==> src/rtl/alu_seq.sv <==
// alu_seq: registered WIDTH-bit ALU with valid/ready handshakes on both sides.
//   Single-cycle logic/arith/shift ops complete one cycle after accept.
//   DIV/MOD run a restoring divider (one quotient bit per cycle) in CALC.
//   The divider is built only when ALU_SEQ_DIV_EN is defined. Otherwise DIV/MOD
//   complete in one cycle with y=0, err=1, and busy is tied low.
// Ports:
//   clk, rst               clock, async active-high reset
//   in_valid/in_ready      operand handshake (a, b, opcode)
//   out_valid/out_ready    result handshake (y, v, z, err)
//   busy                   high while the divider iterates
module alu_seq #(
  parameter int WIDTH = 4
) (
  input  logic             clk,
  input  logic             rst,
  input  logic             in_valid,
  output logic             in_ready,
  input  logic [WIDTH-1:0] a,
  input  logic [WIDTH-1:0] b,
  input  logic [3:0]       opcode,
  output logic             out_valid,
  input  logic             out_ready,
  output logic [WIDTH-1:0] y,
  output logic             v,
  output logic             z,
  output logic             err,
  output logic             busy
);

  localparam logic [1:0] IDLE = 2'd0;
  localparam logic [1:0] DONE = 2'd2;
  localparam logic [3:0] OP_DIV = 4'h7;
  localparam logic [3:0] OP_MOD = 4'hA;

  logic [1:0]       state;
  logic             accept;
  logic [WIDTH-1:0] r_y;
  logic             r_v;
  logic             r_err;
  logic [WIDTH:0]   sum;
  logic [WIDTH:0]   diff;

  assign in_ready  = (state == IDLE) | ((state == DONE) & out_ready);
  assign accept    = in_valid & in_ready;
  assign out_valid = (state == DONE);

  // Single-cycle result. For DIV/MOD this is only the b==0 (or disabled) result;
  // a real quotient/remainder comes from the divider.
  always_comb begin
    r_y   = '0;
    r_v   = 1'b0;
    r_err = 1'b0;
    sum   = {1'b0, a} + {1'b0, b};
    diff  = {1'b0, a} - {1'b0, b};
    case (opcode)
      4'h0: r_y = a & b;
      4'h1: r_y = a | b;
      4'h2: r_y = ~a;
      4'h3: r_y = ~(a & b);
      4'h4: r_y = ~(a | b);
      4'h5: r_y = a ^ b;
      4'h6: r_y = ~(a ^ b);
`ifdef ALU_SEQ_DIV_EN
      OP_DIV: begin r_y = '1; r_err = 1'b1; end
      OP_MOD: begin r_y = a;  r_err = 1'b1; end
`else
      OP_DIV: r_err = 1'b1;
      OP_MOD: r_err = 1'b1;
`endif
      4'h8: {r_v, r_y} = sum;
      4'h9: {r_v, r_y} = diff;   // top bit of the WIDTH+1 difference is the borrow
      4'hB: begin r_y = {a[WIDTH-2:0], 1'b0}; r_v = a[WIDTH-1]; end
      4'hC: r_y = b >> 1;
      4'hD: r_y = {{(WIDTH-1){1'b0}}, (|a) & (|b)};
      4'hE: r_y = {{(WIDTH-1){1'b0}}, (|a) | (|b)};
      4'hF: r_y = {{(WIDTH-1){1'b0}}, &a};
      default: r_err = 1'b1;
    endcase
  end

`ifdef ALU_SEQ_DIV_EN
  localparam logic [1:0] CALC = 2'd1;
  localparam int CW = (WIDTH > 2) ? $clog2(WIDTH) : 1;

  logic [WIDTH-1:0] quo, rem, dvs;
  logic [CW-1:0]    cnt;
  logic             is_mod;
  logic             start_div;
  logic [WIDTH:0]   trial;
  logic             ge;
  logic [WIDTH-1:0] nquo, nrem, dres;

  assign busy      = (state == CALC);
  assign start_div = accept & ((opcode == OP_DIV) | (opcode == OP_MOD)) & (b != '0);

  // Restoring step: shift the next dividend bit into the partial remainder and
  // subtract the divisor; a clear top bit means the subtraction fits.
  assign trial = {rem, quo[WIDTH-1]} - {1'b0, dvs};
  assign ge    = ~trial[WIDTH];
  assign nrem  = ge ? trial[WIDTH-1:0] : {rem[WIDTH-2:0], quo[WIDTH-1]};
  assign nquo  = {quo[WIDTH-2:0], ge};
  assign dres  = is_mod ? nrem : nquo;

  always_ff @(posedge clk or posedge rst) begin
    if (rst) begin
      state  <= IDLE;
      y      <= '0;
      v      <= 1'b0;
      z      <= 1'b0;
      err    <= 1'b0;
      quo    <= '0;
      rem    <= '0;
      dvs    <= '0;
      cnt    <= '0;
      is_mod <= 1'b0;
    end else if (state == CALC) begin
      quo <= nquo;
      rem <= nrem;
      cnt <= cnt - 1'b1;
      if (cnt == '0) begin
        state <= DONE;
        y     <= dres;
        v     <= 1'b0;
        z     <= (dres == '0);
        err   <= 1'b0;
      end
    end else if (accept) begin
      if (start_div) begin
        state  <= CALC;
        quo    <= a;
        rem    <= '0;
        dvs    <= b;
        is_mod <= (opcode == OP_MOD);
        cnt    <= CW'(WIDTH - 1);
      end else begin
        state <= DONE;
        y     <= r_y;
        v     <= r_v;
        z     <= (r_y == '0);
        err   <= r_err;
      end
    end else if ((state == DONE) && out_ready) begin
      state <= IDLE;
    end
  end
`else
  assign busy = 1'b0;

  always_ff @(posedge clk or posedge rst) begin
    if (rst) begin
      state <= IDLE;
      y     <= '0;
      v     <= 1'b0;
      z     <= 1'b0;
      err   <= 1'b0;
    end else if (accept) begin
      state <= DONE;
      y     <= r_y;
      v     <= r_v;
      z     <= (r_y == '0);
      err   <= r_err;
    end else if ((state == DONE) && out_ready) begin
      state <= IDLE;
    end
  end
`endif

endmodule

==> config.mk <==
export PLATFORM = asap7
export DESIGN_NAME = alu_seq
export DESIGN_NICKNAME = d
export VERILOG_FILES = /design/src/rtl/alu_seq.sv
export SDC_FILE = /design/constraint.sdc
export NUM_CORES = 1
export LEC_CHECK = 0
export ABC_AREA = 1
export BUFFER_PORTS_ARGS = -buffer_cell BUFx4_ASAP7_75t_R
export CELL_PAD_IN_SITES_DETAIL_PLACEMENT = 1
export CELL_PAD_IN_SITES_GLOBAL_PLACEMENT = 2
export CORE_ASPECT_RATIO = 1.75
export CORE_MARGIN = 2
export CORE_UTILIZATION = 38
export CORNER = BC
export CTS_BUF_LIST = BUFx8_ASAP7_75t_R BUFx16f_ASAP7_75t_R
export DETAILED_ROUTE_END_ITERATION = 16
export PLACE_DENSITY_LB_ADDON = 0.1
export SYNTH_ARGS = -nofsm -noshare
export SYNTH_HDL_FRONTEND = slang
export SYNTH_SLANG_ARGS = --single-unit
==> constraint.sdc <==
# times in ps, capacitances in fF
create_clock -name clk -period 520 [get_ports clk]
set_input_delay 78 -clock clk [delete_from_list [all_inputs] [get_ports clk]]
set_output_delay 78 -clock clk [all_outputs]
set_load 3 [all_outputs]
==> asap7_excerpts/config.mk <==
# From asap7/config.mk (excerpt)
# A value set with ?= is a default, which the design's own settings replace.
export DONT_USE_CELLS          = *x1p*_ASAP7* *xp*_ASAP7*
export DONT_USE_CELLS          += SDF* ICG*
export IO_PLACER_H             ?= M4
export IO_PLACER_V             ?= M5
export PLACE_DENSITY ?= 0.60
export MIN_ROUTING_LAYER       ?= M2
export MIN_CLK_ROUTING_LAYER   ?= M4
export MAX_ROUTING_LAYER       ?= M7
==> asap7_excerpts/tech.lef <==
# From asap7/lef/asap7_tech_1x_201209.lef (excerpt)
LAYER M1
  TYPE ROUTING ;
  DIRECTION VERTICAL ;
  PITCH 0.036 ;
  WIDTH 0.018 ;
END M1
LAYER M2
  TYPE ROUTING ;
  DIRECTION HORIZONTAL ;
  WIDTH 0.018 ;
  PITCH 0.045 0.036 ;
END M2
LAYER M3
  TYPE ROUTING ;
  DIRECTION VERTICAL ;
  PITCH 0.036 ;
  WIDTH 0.018 ;
END M3
LAYER M4
  TYPE ROUTING ;
  DIRECTION HORIZONTAL ;
  PITCH 0.048 ;
  WIDTH 0.024 ;
END M4
LAYER M5
  TYPE ROUTING ;
  DIRECTION VERTICAL ;
  PITCH 0.048 ;
  WIDTH 0.024 ;
END M5
LAYER M6
  TYPE ROUTING ;
  DIRECTION HORIZONTAL ;
  PITCH 0.064 ;
  WIDTH 0.032 ;
END M6
LAYER M7
  TYPE ROUTING ;
  DIRECTION VERTICAL ;
  PITCH 0.064 ;
  WIDTH 0.032 ;
  TYPE ROUTING ;
  DIRECTION VERTICAL ;
END M7
# From asap7/lef/asap7sc7p5t_28_R_1x_220121a.lef (excerpt)
SITE asap7sc7p5t
  CLASS CORE ;
  SIZE 0.054 BY 0.270 ;
END asap7sc7p5t
==> asap7_excerpts/setRC.tcl <==
# From asap7/setRC.tcl (excerpt)
# kohm/um and fF/um, for estimates until the routed wires are extracted.
set_layer_rc -layer M2 -resistance 4.62311E-02 -capacitance 1.84542E-01
set_layer_rc -layer M3 -resistance 3.63251E-02 -capacitance 1.53955E-01
set_layer_rc -layer M4 -resistance 2.03083E-02 -capacitance 1.89434E-01
set_layer_rc -layer M5 -resistance 1.93005E-02 -capacitance 1.71593E-01
set_layer_rc -layer M6 -resistance 1.18619E-02 -capacitance 1.76146E-01
set_layer_rc -layer M7 -resistance 1.25311E-02 -capacitance 1.47030E-01
set_wire_rc -signal -resistance 3.23151E-02 -capacitance 1.73323E-01
set_wire_rc -clock -resistance 5.13971E-02 -capacitance 1.44549E-01
==> asap7_excerpts/cells.lib <==
/* An excerpt, not the whole library; the values are those that the flow read. Cells: for some kinds
   of gate, the type with the most instances after synthesis of run 1. It also covers part of the
   worst setup path after layout of run 1. Some of that path's arcs have their delay table, in full.
   The other tables are samples, cut to their first index points. All files have the units and
   conditions of the first. Everything else is left out. */
/* asap7/lib/NLDM/asap7sc7p5t_INVBUF_RVT_FF_nldm_220122.lib.gz */
library (asap7sc7p5t_INVBUF_RVT_FF_nldm_211120) {
  delay_model : table_lookup;
  capacitive_load_unit (1,ff);
  leakage_power_unit : "1pW";
  time_unit : "1ps";
  voltage_unit : "1V";
  input_threshold_pct_fall : 50;
  input_threshold_pct_rise : 50;
  nom_temperature : 0;
  nom_voltage : 0.77;
  output_threshold_pct_fall : 50;
  output_threshold_pct_rise : 50;
  slew_lower_threshold_pct_fall : 10;
  slew_lower_threshold_pct_rise : 10;
  slew_upper_threshold_pct_fall : 90;
  slew_upper_threshold_pct_rise : 90;
  operating_conditions (PVT_0P77V_0C) {
    process : 1;
    temperature : 0;
    voltage : 0.77;
  }
  cell (INVx1_ASAP7_75t_R) {
    area : 0.04374;
    leakage_power () {
      value : 32.6162;
    }
    pin (Y) {
      direction : output;
      function : "!A";
      max_capacitance : 46.08;
    }
    pin (A) {
      direction : input;
      capacitance : 0.683716;
    }
  }
}
/* asap7/lib/NLDM/asap7sc7p5t_SIMPLE_RVT_FF_nldm_211120.lib.gz */
library (asap7sc7p5t_SIMPLE_RVT_FF_nldm_250407) {
  lu_table_template (delay_template_7x7) {
    variable_1 : input_net_transition;
    variable_2 : total_output_net_capacitance;
  }
  cell (FAx1_ASAP7_75t_R) {
    area : 0.20412;
    pin (CON) {
      direction : output;
      function : "(!A * !B) + (!A * !CI) + (!B * !CI)";
      max_capacitance : 46.08;
    }
    pin (SN) {
      direction : output;
      function : "(A * B * !CI) + (A * !B * CI) + (!A * B * CI) + (!A * !B * !CI)";
      max_capacitance : 46.08;
      timing () {
        related_pin : "CI";
        timing_sense : non_unate;
        timing_type : combinational;
        cell_rise (delay_template_7x7) {
          index_1 ("5, 10, 20, 40, 80, 160, 320");
          index_2 ("0.72, 1.44, 2.88, 5.76, 11.52, 23.04, 46.08");
          values ( \
            "25.2989, 34.1257, 51.5621, 86.2676, 155.573, 294.061, 571.145", \
            "26.6817, 35.5693, 53.0608, 87.8148, 157.111, 295.631, 572.343", \
            "29.3073, 38.3929, 56.0334, 90.845, 160.242, 298.621, 575.542", \
            "33.3729, 43.3917, 61.7854, 96.9287, 166.413, 304.866, 581.686", \
            "39.1157, 50.5266, 71.0617, 108.455, 178.766, 317.382, 594.239", \
            "46.3712, 59.7343, 83.8411, 126.162, 201.722, 342.329, 619.291", \
            "55.4028, 71.3028, 99.82, 149.57, 235.904, 388.049, 669.512" \
          );
        }
      }
    }
    pin (A) {
      direction : input;
      capacitance : 2.04328;
    }
    pin (B) {
      direction : input;
      capacitance : 2.24198;
    }
    pin (CI) {
      direction : input;
      capacitance : 1.65129;
    }
  }
  cell (NAND2x1_ASAP7_75t_R) {
    area : 0.08748;
    cell_leakage_power : 73.0228;
    leakage_power () {
      value : 73.0228;
    }
    pin (Y) {
      direction : output;
      function : "(!A) + (!B)";
      max_capacitance : 46.08;
    }
    pin (A) {
      direction : input;
      capacitance : 1.07898;
    }
    pin (B) {
      direction : input;
      capacitance : 1.08055;
    }
  }
  cell (NOR2x1_ASAP7_75t_R) {
    area : 0.08748;
    cell_leakage_power : 45.8729;
    leakage_power () {
      value : 45.8729;
    }
    pin (Y) {
      direction : output;
      function : "(!A * !B)";
      max_capacitance : 46.08;
    }
    pin (A) {
      direction : input;
      capacitance : 1.08944;
    }
    pin (B) {
      direction : input;
      capacitance : 1.10419;
    }
  }
  cell (NOR3x1_ASAP7_75t_R) {
    area : 0.16038;
    pin (Y) {
      direction : output;
      function : "(!A * !B * !C)";
      max_capacitance : 46.08;
      timing () {
        related_pin : "C";
        timing_sense : negative_unate;
        timing_type : combinational;
        cell_rise (delay_template_7x7) {
          index_1 ("5, 10, 20, 40, 80, 160, 320");
          index_2 ("0.72, 1.44, 2.88, 5.76, 11.52, 23.04, 46.08");
          values ( \
            "8.70998, 10.6374, 14.4252, 21.9326, 36.8885, 66.7242, 126.379", \
            "9.84911, 11.7959, 15.6002, 23.1155, 38.0674, 67.9215, 127.594", \
            "11.361, 13.5106, 17.5203, 25.0658, 40.0496, 69.9097, 129.596", \
            "13.2772, 15.7221, 20.1755, 28.3482, 43.5199, 73.4265, 133.142", \
            "15.301, 18.3658, 23.6946, 32.9777, 49.6062, 80.0709, 139.835", \
            "16.6686, 20.8467, 27.8209, 39.2285, 58.4077, 91.7715, 152.996", \
            "16.542, 22.3689, 31.8469, 46.7789, 70.378, 109.522, 176.924" \
          );
        }
      }
    }
    pin (A) {
      direction : input;
      capacitance : 1.43523;
    }
    pin (B) {
      direction : input;
      capacitance : 1.39649;
    }
    pin (C) {
      direction : input;
      capacitance : 1.3572;
    }
  }
}
/* asap7/lib/NLDM/asap7sc7p5t_SEQ_RVT_FF_nldm_220123.lib */
library (asap7sc7p5t_SEQ_RVT_FF_nldm_220123) {
  power_lut_template (passive_power_template_7x1) {
    variable_1 : input_transition_time;
  }
  cell (DFFASRHQNx1_ASAP7_75t_R) {
    area : 0.37908;
    leakage_power () {
      value : 190.671;
    }
    pin (QN) {
      direction : output;
      function : "IQN";
      max_capacitance : 46.08;
    }
    pin (CLK) {
      direction : input;
      capacitance : 0.503152;
      internal_power () {
        when : "(!D * !RESETN * !SETN * !QN)";
        rise_power (passive_power_template_7x1) {
          index_1 ("5, 10");
          values ( \
            "0.3345, 0.32966" \
          );
        }
      }
    }
    pin (D) {
      direction : input;
      capacitance : 0.623429;
    }
    pin (RESETN) {
      direction : input;
      capacitance : 0.802909;
    }
    pin (SETN) {
      direction : input;
      capacitance : 1.16446;
    }
    ff (IQN,IQNN) {
      clear : "!SETN";
      clocked_on : "CLK";
      next_state : "!D";
      preset : "!RESETN";
    }
  }
}
Word-level counts from Yosys, hierarchy flattened
Cells that the tools add are included.
{"block": "totals", "reg_bits": 9, "in_bits": 16, "output_inout_bits": 10, "wordCells": 49}
{"block": "op_classes", "n_addsub": 2, "eq_ne": 16, "muxes": 5, "bitwise": 12, "reduce_logical": 9}
{"op": "4-bit one-hot mux with 14 select lines", "count": 1}
{"op": "4-bit equality test, second input constant", "count": 8}
{"op": "4-bit by 3-bit equality test with 1-bit output, second input constant", "count": 4}
{"op": "4-bit inverter", "count": 4}
{"op": "4-bit by 2-bit equality test with 1-bit output, second input constant", "count": 2}
{"op": "4-bit zero test", "count": 2}
{"op": "4-bit OR reduction", "count": 2}
{"op": "4-bit by 4-bit adder with 5-bit output", "count": 1}
{"op": "4-bit by 4-bit subtractor with 5-bit output", "count": 1}
{"op": "4-bit bitwise AND", "count": 1}
{"op": "4-bit by 1-bit equality test with 1-bit output, second input constant", "count": 1}
{"op": "2-bit two-way mux", "count": 2}
{"op": "4-bit bitwise OR", "count": 1}
{"op": "4-bit AND reduction", "count": 1}
{"op": "4-bit XOR", "count": 1}
{"op": "1-bit bitwise AND", "count": 3}
{"op": "1-bit one-hot mux with 3 select lines", "count": 1}
{"op": "2-bit equality test, second input constant", "count": 1}
{"op": "2-bit zero test", "count": 1}
{"op": "1-bit bitwise OR", "count": 2}
{"op": "2-bit nonzero test", "count": 1}
{"op": "2-bit OR reduction", "count": 1}
{"op": "1-bit logical AND", "count": 1}
{"op": "1-bit two-way mux", "count": 1}

Logic depth before layout (Yosys ltp)
Gate-level depths: netlist of run 1.
{"block": "logic_depth", "depth_word": 5, "depth_mapped": 14}

Least setup slack after synthesis of run 1
No wires, ideal clock.
{"block": "synth_path", "path_type": "input-to-reg", "from": "input a[0]", "to": "register z", "t_arrival_ps": 254.2, "required_ps": 504.9, "setup_slack_ps": 250.7, "cell_stages": 14, "path_buffers": 0, "cell_sequence": "AND2x2 FAx1 INVx1 FAx1 INVx1 FAx1 INVx1 NAND3x1 NAND2x1 NOR3x1 NAND2x1 NOR2x1 NAND2x1 OAI21x1"}
{"block": "synth_between", "elab_chain_len": 4}
{"element": "start: declaration", "line": "18", "rtl": "input logic [WIDTH-1:0] a,"}
{"element": "branches (longest 2 deep; another with 4-bit by 4-bit subtractor with 5-bit output)"}
{"element": "4-bit one-hot mux with 14 select lines (*)", "line": "55", "rtl": "case (opcode)"}
{"element": "4-bit zero test (*)", "line": "160", "rtl": "z <= (r_y == '0);"}
{"element": "end signal: assignment", "line": "160"}
{"element": "end: declaration", "line": "25", "rtl": "output logic z,"}
Mark *: on every way between the ends.
A chain may end at the register's enable or synchronous reset.

Worst setup path after layout of run 1
Same ends and word-level chain as after synthesis.

The excerpt's cells in the synthesized netlist of run 1
{"cell_type": "INVx1", "count": 35, "total_area_um2": 1.531}
{"cell_type": "NAND2x1", "count": 33, "total_area_um2": 2.887}
{"cell_type": "NOR2x1", "count": 23, "total_area_um2": 2.012}
{"cell_type": "DFFASRHQNx1", "count": 8, "total_area_um2": 3.033}
{"cell_type": "FAx1", "count": 5, "total_area_um2": 1.021}
{"cell_type": "NOR3x1", "count": 3, "total_area_um2": 0.481}
{"cell_type": "types not in the excerpt (28)", "count": 83, "total_area_um2": 10.133}
{"cell_type": "all cells", "count": 190, "total_area_um2": 21.097}

Slew, load and delay along the final worst setup path of run 1
Extracted parasitics: loads include the wires, and delays are computed at the effective capacitance, not at the whole load.
{"block": "layout_launch", "path_type": "input-to-reg", "port_arrival_ps": 78.0}
{"cell_type": "BUFx4", "pins": "A -> Y", "edges": "fall -> fall", "input_wire_delay_ps": 0.1, "input_slew_ps": 0.2, "fanout": 6, "load_fF": 5.11, "arc_delay_ps": 19.3}
{"cell_type": "AND2x2", "pins": "A -> Y", "edges": "fall -> fall", "input_wire_delay_ps": 0.4, "input_slew_ps": 12.5, "fanout": 3, "load_fF": 3.63, "arc_delay_ps": 20.5}
{"cell_type": "FAx1", "pins": "CI -> CON", "edges": "fall -> rise", "input_wire_delay_ps": 0.3, "input_slew_ps": 12.9, "fanout": 1, "load_fF": 0.75, "arc_delay_ps": 15.9}
{"cell_type": "INVx1", "pins": "A -> Y", "edges": "rise -> fall", "input_wire_delay_ps": 0.0, "input_slew_ps": 26.0, "fanout": 1, "load_fF": 1.79, "arc_delay_ps": 12.1}
{"cell_type": "FAx1", "pins": "CI -> CON", "edges": "fall -> rise", "input_wire_delay_ps": 0.1, "input_slew_ps": 15.2, "fanout": 1, "load_fF": 0.75, "arc_delay_ps": 16.7}
{"cell_type": "INVx1", "pins": "A -> Y", "edges": "rise -> fall", "input_wire_delay_ps": 0.0, "input_slew_ps": 26.1, "fanout": 1, "load_fF": 1.70, "arc_delay_ps": 11.8}
{"cell_type": "FAx1", "pins": "CI -> SN", "edges": "fall -> rise", "input_wire_delay_ps": 0.1, "input_slew_ps": 14.8, "fanout": 1, "load_fF": 0.75, "arc_delay_ps": 28.2}
{"cell_type": "INVx1", "pins": "A -> Y", "edges": "rise -> fall", "input_wire_delay_ps": 0.1, "input_slew_ps": 26.7, "fanout": 1, "load_fF": 1.42, "arc_delay_ps": 11.0}
{"cell_type": "NAND3x1", "pins": "B -> Y", "edges": "fall -> rise", "input_wire_delay_ps": 0.1, "input_slew_ps": 13.4, "fanout": 1, "load_fF": 1.15, "arc_delay_ps": 13.1}
{"cell_type": "NAND2x1", "pins": "A -> Y", "edges": "rise -> fall", "input_wire_delay_ps": 0.1, "input_slew_ps": 24.2, "fanout": 1, "load_fF": 1.40, "arc_delay_ps": 9.8}
{"cell_type": "NOR3x1", "pins": "C -> Y", "edges": "fall -> rise", "input_wire_delay_ps": 0.1, "input_slew_ps": 13.3, "fanout": 1, "load_fF": 1.15, "arc_delay_ps": 11.5}
{"cell_type": "NAND2x1", "pins": "B -> Y", "edges": "rise -> fall", "input_wire_delay_ps": 0.1, "input_slew_ps": 13.8, "fanout": 2, "load_fF": 1.83, "arc_delay_ps": 9.6}
{"cell_type": "NOR2x1", "pins": "A -> Y", "edges": "fall -> rise", "input_wire_delay_ps": 0.1, "input_slew_ps": 12.8, "fanout": 1, "load_fF": 1.21, "arc_delay_ps": 9.9}
{"cell_type": "NAND2x1", "pins": "B -> Y", "edges": "rise -> fall", "input_wire_delay_ps": 0.1, "input_slew_ps": 12.8, "fanout": 1, "load_fF": 1.12, "arc_delay_ps": 7.7}
{"cell_type": "OAI21x1", "pins": "A2 -> Y", "edges": "fall -> rise", "input_wire_delay_ps": 0.1, "input_slew_ps": 9.5, "fanout": 1, "load_fF": 0.70, "arc_delay_ps": 8.6}
{"block": "layout_capture", "t_arrival_ps": 285.6, "required_ps": 537.2, "setup_slack_ps": 251.6}

==> impl_metrics.toml, run 1 <==
[synthesis]
synth_xor_area_share_pct = 1.59
synth_fa_ha_area_share_pct = 4.84
synth-simple-area-share_pct = 51.8
syn_inst = 190
seq_area_frac_synth_pct = 14.4
yosysTopAreaCell = "DFFASRHQNx1"
synth_area_leaders = "DFFASRHQNx1 (14%), NAND2x1 (14%), NAND3x1 (11%), NOR2x1 (9.5%), INVx1 (7.3%)"
synth-seq-cells = 8
avgSynthCellArea_um2 = 0.111
synth.distinct_cells = 34
synth_compound_gate_area_share_pct = 13.5
netlist.area_leader.share_pct = 14.4
synth_comb_area_leader = "simple AND/OR/NAND/NOR gates"
yosys_warnings = 1
synth_area_um2 = 21.1

[setup_path]
crit_path_start_kind = "input pin"
critPathMaxStageDelay_ps = 28
cp_max_fo = 6
worst_setup_path_end_kind = "flip-flop"
worstPathCellList = "BUFx4 -> AND2x2 -> FAx1 -> INVx1 -> FAx1 -> INVx1 -> FAx1 -> INVx1 -> NAND3x1 -> NAND2x1 -> NOR3x1 -> NAND2x1 -> NOR2x1 -> NAND2x1 -> OAI21x1"
critical_path_required_ps = 537
crit_type = "input pin to flip-flop"
crit_arrival_ps = 286
slowest_stage = "FAx1"

[clock_network]
clock-sinks = 8
h-tree-depth = 1
cts_hold_buf = 0
cts_inserted_buffers = 3
cts_tree = "built"
cts.clk_slew.worst_paths_ps = 7
insertion_delay_ps = 31
cts_setup_buffers = 0
clockRootBuffer = "BUFx8"
postCtsResizedCells = 0
clockBufferDepth = 2

[sta]
relSlewSlack_pct = 81.5
period_minus_slack_ps = 268
finalSetupTns_ps = 0
hold_viol = 0
setup_viol = 0
max_freq_mhz = 3730
rsz0062_at_grt = "no"
fin_worst_skew_ps = 0.530
timing.final.crit_share_pct = 51.6
fin_ws_ps = 252
slew_violations = 0
worst_pin_slew_ps = 59.2

[placement]
place_ws_ps = 219
io_buffers = 24
place_congestion = 0.508
dp.cells = 283
dp_hpwl_um = 449

[detailed_routing]
wl_um = 497
vias = 1497
wire_per_inst_um = 1.74
routed_via_density = 5.23
drt_iter0_drc = 18
drtPass1Iterations = 3
drc = 0
ant_nets = 0

[finish]
syn2layout_area_growth_pct = 20.9
drive_gt1_share_pct = 26.9
mostFrequentLayoutCells = "INVx1 (35), NAND2x1 (33), BUFx4 (24)"
multi_input_area_um2 = 15.1
layout_commonest_cell = "INVx1"
nFillCells = 393
n_antenna_cell = 0
register_area_um2 = 3.03
layoutNonFillerInstCount = 286
nets = 239

[global_routing]
grt_pass1_vias = 1635
grt_usage_pct = 4.80
grt_pass1_wl_um = 815
grt_max_degree = 12
overflow = 0

[power_and_ir_drop]
power_mw = 0.121
p_leak_nw = 14.6
powerDensity_mw_per_mm2 = 4750
peakVddDrop_uv = 2510

[die]
ios = 26
fp.dieH_um = 13.9
fp-row-count = 35
dieArea_um2 = 133
coreArea_um2 = 52.6
initial_core_util_pct = 40.1
die_x_um = 9.63

[job]
maxCapViolCount = 0

[hold_path]
min_path_type = "flip-flop to flip-flop"

[run_status]
status = "completed"
## stage by stage
step / util [%] / cell area (µm²) / hold WS [ps]
final: 48.5 / 25.5 / 39.7
after global routing: 48.5 / 25.5 / 41.6
after global placement: 47.5 / 25.0 / 39.7
after CTS: 48.5 / 25.5 / 40.0
after floorplan: - / 21.4 / 38.2
after detailed placement: 47.5 / 25.0 / 39.7
## metal layers
layer	share of wire, %	global-route usage (%)	wire length, µm
M2	31	8.36	156
M3	61	12.0	303
M4	4.8	1.12	24
M5	2.4	1.15	12
M6	0	0	0
M7	0	0	0
## area by class of cell
cell class / instances / area share (%)
tap: 70 / 8.00
tie: 9 / 1.54
sequential: 8 / 11.9
multi-input combinational: 131 / 59.3
timing repair buffer: 24 / 9.60
inverter: 41 / 7.60
clock buffer: 3 / 2.06
## final timing paths
check                         start        to  slack [ps]  cells past startpoint
max                            a[0]         z         252                     15
min in group asynchronous       rst       err          61                      2
max reg2reg                state[1]         v         336                      6
min reg2reg                    y[1]      y[1]          40                      1
min                            y[1]      y[1]          40                      1
max in group asynchronous       rst  state[1]         450                      2
## flip-flops by register name, indices dropped and copies added, names as in the netlist
register  count
y             4
err           1
state         1
v             1
z             1
## worst max-delay path: cells and delay by family
| kind | cells | cell delay, ps |
|---|---|---|
| and+or+nand+nor | 7 | 82 |
| adders and majority gates | 3 | 61 |
| AOI/OAI and AO/OA | 1 | 9 |
| buffers and inverters | 4 | 54 |
## power breakdown
part	internal [mW]	switching, mW	leakage (nW)
Combinational	0.0247	0.0369	13.2
Sequential	0.0237	0.00163	0.917
Clock	0.0260	0.00827	0.457
Total	0.0744	0.0468	14.6
## kinds of logic after synthesis
| logic type | Yosys count |
|---|---|
| and+or+nand+nor | 100 |
| buffers and inverters | 49 |
| AOI/OAI and AO/OA | 24 |
| DFF | 8 |
| adders and majority gates | 5 |
| xor gates and xnor gates | 2 |
| other | 2 |
## synth_stat cells (all sizes together)
library cell   n
AND2           8
OAI21          6
OAI22          3
AOI21          2
OR4            4
AND3           3
NAND3         15
AO221          1
NOR3           4
XNOR2          2
AO21           7
BUF            8
DFFASRHQN      8
NOR2          28
AND4           1
FA             5
AOI22          1
TIEHI          1
NAND2         37
TIELO          1
OA21           2
INV           41
OA211          1
OA221          1
Power figures use the tool's default switching activity.
==> run 2, diff against run 1 <==
--- a/config.mk
+++ b/config.mk
@@ -11,7 +11,7 @@
 export CELL_PAD_IN_SITES_GLOBAL_PLACEMENT = 2
 export CORE_ASPECT_RATIO = 1.75
 export CORE_MARGIN = 2
-export CORE_UTILIZATION = 38
+export CORE_UTILIZATION = 36
 export CORNER = BC
 export CTS_BUF_LIST = BUFx8_ASAP7_75t_R BUFx16f_ASAP7_75t_R
 export DETAILED_ROUTE_END_ITERATION = 16
==> constraint.sdc (replaced) <==
# times in ps, capacitances in fF
create_clock -name clk -period 275 [get_ports clk]
set_input_delay 41.25 -clock clk [delete_from_list [all_inputs] [get_ports clk]]
set_output_delay 41.25 -clock clk [all_outputs]
set_load 3 [all_outputs]
==> run 2 against run 1 <==
Against the previous run: clock power grew 91%; flip-flop and latch count is the same; via count grew 2.4%; register-to-register slack lost 250 ps; first-iteration DRC count grew 61%; combinational power grew 88%; count of clock-buffer cells in the layout is the same; highest routed layer unchanged.
==> impl_metrics.toml, run 2 (synthesized netlist as in run 1, its figures left out) <==
[run_status]
status = "completed"

[detailed_routing]
routed_via_density = 5.32
wl_m4_um = 27
wire_per_inst_um = 1.77
drtPass1Iterations = 4
drt_iter0_drc = 29
ant_nets = 0
drc = 0
vias = 1533
m3WireLength_um = 305
wl_m2_um = 161
wl_um = 509

[finish]
layout_commonest_cell = "INVx1"
fin_util_pct = 46.0
multi_input_area_um2 = 15.1
nets = 239
syn2layout_area_growth_pct = 21.2
regMostFlops = "y"
nFillCells = 396
register_area_um2 = 3.03
n_antenna_cell = 0
layoutNonFillerInstCount = 288
design_area_um2 = 25.6
largest_reg_flops = 4
drive_gt1_share_pct = 26.9
mostFrequentLayoutCells = "INVx1 (35), NAND2x1 (33), BUFx4 (24)"

[clock_network]
clockRootBuffer = "BUFx8"
h-tree-depth = 1
clockBufferDepth = 2
cts_hold_buf = 0
cts_setup_buffers = 0
clock-sinks = 8
insertion_delay_ps = 31
cts_inserted_buffers = 3
cts_tree = "built"
cts.clk_slew.worst_paths_ps = 8
postCtsResizedCells = 0

[sta]
slew_violations = 0
relSlewSlack_pct = 81.4
rsz0062_at_grt = "no"
timing.final.crit_share_pct = 84.3
hold_viol = 0
fin_worst_skew_ps = 0.504
worst_pin_slew_ps = 59.6
finalSetupTns_ps = 0
hold_ws_ps = 24.5
period_minus_slack_ps = 232
setup_viol = 0
max_freq_mhz = 4320

[placement]
place_congestion = 0.515
io_buffers = 24
post_dp_cell_area_um2 = 25.0
dp_hpwl_um = 457
dp.cells = 285

[setup_path]
rr_endpoint = "v"
critical_path_required_ps = 292
reg2reg_depth = 6
crit_type = "input pin to flip-flop"
crit_arrival_ps = 249
r2r_setup_slack_ps = 90
worst_setup_path_end_kind = "flip-flop"
worstReg2RegStart = "state[1]"
cp_max_fo = 6
crit_path_start_kind = "input pin"

[die]
die_x_um = 9.79
ios = 26
dieArea_um2 = 138
fp.dieH_um = 14.1
fp-row-count = 36
coreArea_um2 = 55.6
initial_core_util_pct = 37.9

[hold_path]
min_path_type = "input pin to async pin"

[global_routing]
grt_pass1_vias = 1635
grt_max_degree = 12
grt_pass1_wl_um = 824
overflow = 0
grt_usage_pct = 4.72

[power_and_ir_drop]
p_leak_nw = 14.6
powerDensity_mw_per_mm2 = 8990
peakVddDrop_uv = 4730

[job]
maxCapViolCount = 0
-- run 2: cell counts in the layout (fill, tap and decap cells not counted) --
Identical to the previous run, type by type.
-- run 2: how the worst max path moves through the flow --
stage          start  end  slack [ps]
4_1_cts         a[0]    z          43
3_3_place_gp    a[0]    z          12
6_report        a[0]    z          43
2_1_floorplan   a[0]    z          42
5_1_grt         a[0]    z          34
3_5_place_dp    a[0]    z          10
-- run 2: cell type report --
| type | count | share of cell area [%] |
|---|---|---|
| multi-input cells | 131 | 59.2 |
| flip-flops and latches | 8 | 11.9 |
| inverters | 41 | 7.58 |
| repair buffers | 24 | 9.58 |
| tie cells | 9 | 1.54 |
| well taps | 72 | 8.21 |
| clock buffers | 3 | 2.05 |
-- run 2: metal layers --
metal / global-route usage [%] / up-vias / share of wire [%]
M6: 0 / 0 / 0
M7: 0 / - / 0
M1: - / 615 / -
M3: 12.2 / 53 / 60
M4: 1.39 / 14 / 5.3
M5: 1.27 / 0 / 2.9
M2: 7.61 / 851 / 32
-- run 2: worst max-delay path, cell delays in order --
cell and delay (ps):
BUFx4 19, AND2x2 20, FAx1 16, INVx1 12, FAx1 17, INVx1 12
FAx1 29, INVx1 11, NAND3x1 13, NAND2x1 10, NOR3x1 12, NAND2x1 10
NOR2x1 10, NAND2x1 8, OAI21x1 9
-- run 2: where the power goes --
group	switching, mW	internal [mW]	leakage (nW)
Clock	0.0162	0.0491	0.457
Sequential	0.00313	0.0448	0.917
Combinational	0.0698	0.0467	13.2
-- run 2: stage by stage --
step | setup WS [ps] | total power [mW]
final | 43.3 | 0.230
after global routing | 33.6 | 0.239
after CTS | 42.8 | 0.232
after detailed placement | 10.2 | 0.166
after global placement | 11.5 | 0.165
after floorplan | 42.5 | 0.136
==> run 3, diff against run 2 <==
--- a/config.mk
+++ b/config.mk
@@ -5,13 +5,13 @@
 export SDC_FILE = /design/constraint.sdc
 export NUM_CORES = 1
 export LEC_CHECK = 0
-export ABC_AREA = 1
+export ABC_AREA = 0
 export BUFFER_PORTS_ARGS = -buffer_cell BUFx4_ASAP7_75t_R
 export CELL_PAD_IN_SITES_DETAIL_PLACEMENT = 1
 export CELL_PAD_IN_SITES_GLOBAL_PLACEMENT = 2
 export CORE_ASPECT_RATIO = 1.75
 export CORE_MARGIN = 2
-export CORE_UTILIZATION = 36
+export CORE_UTILIZATION = 35
 export CORNER = BC
 export CTS_BUF_LIST = BUFx8_ASAP7_75t_R BUFx16f_ASAP7_75t_R
 export DETAILED_ROUTE_END_ITERATION = 16
==> constraint.sdc (replaced) <==
# times in ps, capacitances in fF
create_clock -name clk -period 220 [get_ports clk]
set_input_delay 33 -clock clk [delete_from_list [all_inputs] [get_ports clk]]
set_output_delay 33 -clock clk [all_outputs]
set_load 3 [all_outputs]
==> run 3 against run 2 <==
Against the previous run: highest routed layer unchanged; final area decreased by 8.3%; largest cell class unchanged; clock skew down 0.095 ps; worst setup slack got worse by 37 ps; register-to-register slack lost 37 ps; worst hold slack worse by 8.4 ps; synthesized cell count shrank 16%; critical path depth decreased by 3; first-iteration DRC count increased by 17%.
==> impl_metrics.toml, run 3 <==
[run_status]
status = "completed"

[clock_network]
h-tree-depth = 1
clockBufferDepth = 2
cts.clk_slew.worst_paths_ps = 8
cts_inserted_buffers = 3
insertion_delay_ps = 31
clock-sinks = 8
cts_tree = "built"
cts_hold_buf = 0
clockRootBuffer = "BUFx8"

[global_routing]
grt_max_degree = 17
grt_pass1_wl_um = 810
grt_usage_pct = 4.91
grt_pass1_vias = 1599
overflow = 0

[setup_path]
crit_type = "input pin to flip-flop"
worstReg2RegStart = "state[1]"
critical_path_required_ps = 237
worst_setup_path_end_kind = "flip-flop"
crit_path_start_kind = "input pin"
crit_arrival_ps = 231
reg2reg_depth = 5
cp_max_fo = 3
critical_path.endpoint = "z"
worstSetupStartpoint = "a[0]"
rr_endpoint = "z"
r2r_setup_slack_ps = 54

[synthesis]
synth_area_um2 = 18.3
synth_commonest_cells = "INVx1 (25), AND2x2 (12), AND3x1 (11)"
avgSynthCellArea_um2 = 0.115
synth-seq-cells = 8
synth_area_leaders = "DFFASRHQNx1 (17%), AO32x1 (6.4%), INVx1 (6.0%), AND2x2 (5.7%), FAx1 (5.6%)"
yosysTopAreaCell = "DFFASRHQNx1"
netlist.area_leader.share_pct = 16.5
async_reset_ff_share_pct = 100
syn_inst = 160
yosys_warnings = 1
seq_area_frac_synth_pct = 16.5
yosysMostFrequentCell = "INVx1"
synth-main-ff-cell = "DFFASRHQNx1"
synth.distinct_cells = 43

[sta]
slew_violations = 0
setup_viol = 0
finalSetupTns_ps = 0
rsz0062_at_grt = "yes"
fin_worst_skew_ps = 0.409
worst_pin_slew_ps = 49.2
max_freq_mhz = 4680
timing.final.crit_share_pct = 97.2
period_minus_slack_ps = 214
hold_viol = 0
relSlewSlack_pct = 84.6

[job]
maxCapViolCount = 0

[placement]
post_dp_cell_area_um2 = 22.7
dp_hpwl_um = 439
io_buffers = 24
place_congestion = 0.526

[power_and_ir_drop]
p_leak_nw = 14.0
power_mw = 0.292
peakVddDrop_uv = 6590
powerDensity_mw_per_mm2 = 12400

[finish]
n_antenna_cell = 0
register_area_um2 = 3.03
multi_input_area_um2 = 12.3
design_area_um2 = 23.4
nets = 217
regMostFlops = "y"
syn2layout_area_growth_pct = 27.9
mostFrequentLayoutCells = "INVx1 (25), BUFx4 (21), BUFx3 (15)"
largest_reg_flops = 4
layout_commonest_cell = "INVx1"
drive_gt1_share_pct = 40.2
fin_util_pct = 47.3
nFillCells = 366

[detailed_routing]
wire_per_inst_um = 1.94
wl_um = 509
drt_iter0_drc = 34
ant_nets = 0
routed_via_density = 5.98
drc = 0
vias = 1568
drtPass1Iterations = 2

[die]
dieArea_um2 = 129
die_x_um = 9.47
initial_core_util_pct = 37.0
fp.dieH_um = 13.6
ios = 26
coreArea_um2 = 49.6
fp-row-count = 34

[hold_path]
min_path_type = "input pin to async pin"
-- run 3: final cells by class --
cell class,instances,area share (%)
clock buffer,3,2.24
tie,9,1.68
inverter,27,5.22
tap,68,8.46
multi-input combinational,108,52.5
timing repair buffer,39,17.0
sequential,8,12.9
-- run 3: how the worst min path moves through the flow --
stage,slack (ps),to,from
after detailed placement,40,y[1],y[1]
final,16,y[2],rst
after global placement,39,y[1],y[1]
after CTS,17,y[2],rst
after floorplan,30,err,rst
after global routing,19,y[2],rst
-- run 3: repair_timing --
item	CTS	global route
resized for setup	2	4
pin swaps	6	1
setup endpoints to repair	1	1
setup buffers	0	0
-- run 3: power breakdown --
part | switching [mW] | internal [mW]
Clock | 0.0203 | 0.0614
Sequential | 0.00345 | 0.0564
Combinational | 0.0748 | 0.0753
-- run 3: through the flow --
step,cells,setup slack [ps],hold WS [ps]
after CTS,262,4.93,17.2
after floorplan,167,-18.3,30.3
after detailed placement,259,-35.7,40.3
after global routing,262,-1.45,18.5
final,262,6.19,16.1
after global placement,259,-30.9,39.3
-- run 3: cell families after synthesis --
family | after synthesis | share of synthesized area [%]
buf+inv | 42 | 16.1
xor+xnor | 7 | 6.36
other cells | 2 | 0.477
fa+ha+maj | 6 | 6.28
simple gates | 55 | 28.6
compound gates | 40 | 25.5
flops | 8 | 16.5
-- run 3: worst max-delay path: stages --
cell	delay [ps]
BUFx12f	10
AND2x4	14
FAx1	15
INVx1	12
FAx1	17
INVx1	14
FAx1	30
INVx1	7
AO32x1	24
NOR2x1	12
AND4x1	22
AO32x2	20
-- run 3: per-layer routing --
metal	vias up	track usage (%)	share of wire [%]	wire length, µm
M1	598	-	-	-
M2	893	8.34	31	159
M5	0	1.20	3.1	16
M6	0	0	0	0
M3	59	12.5	60	303
M4	18	1.21	5.7	29
M7	-	0	0	0
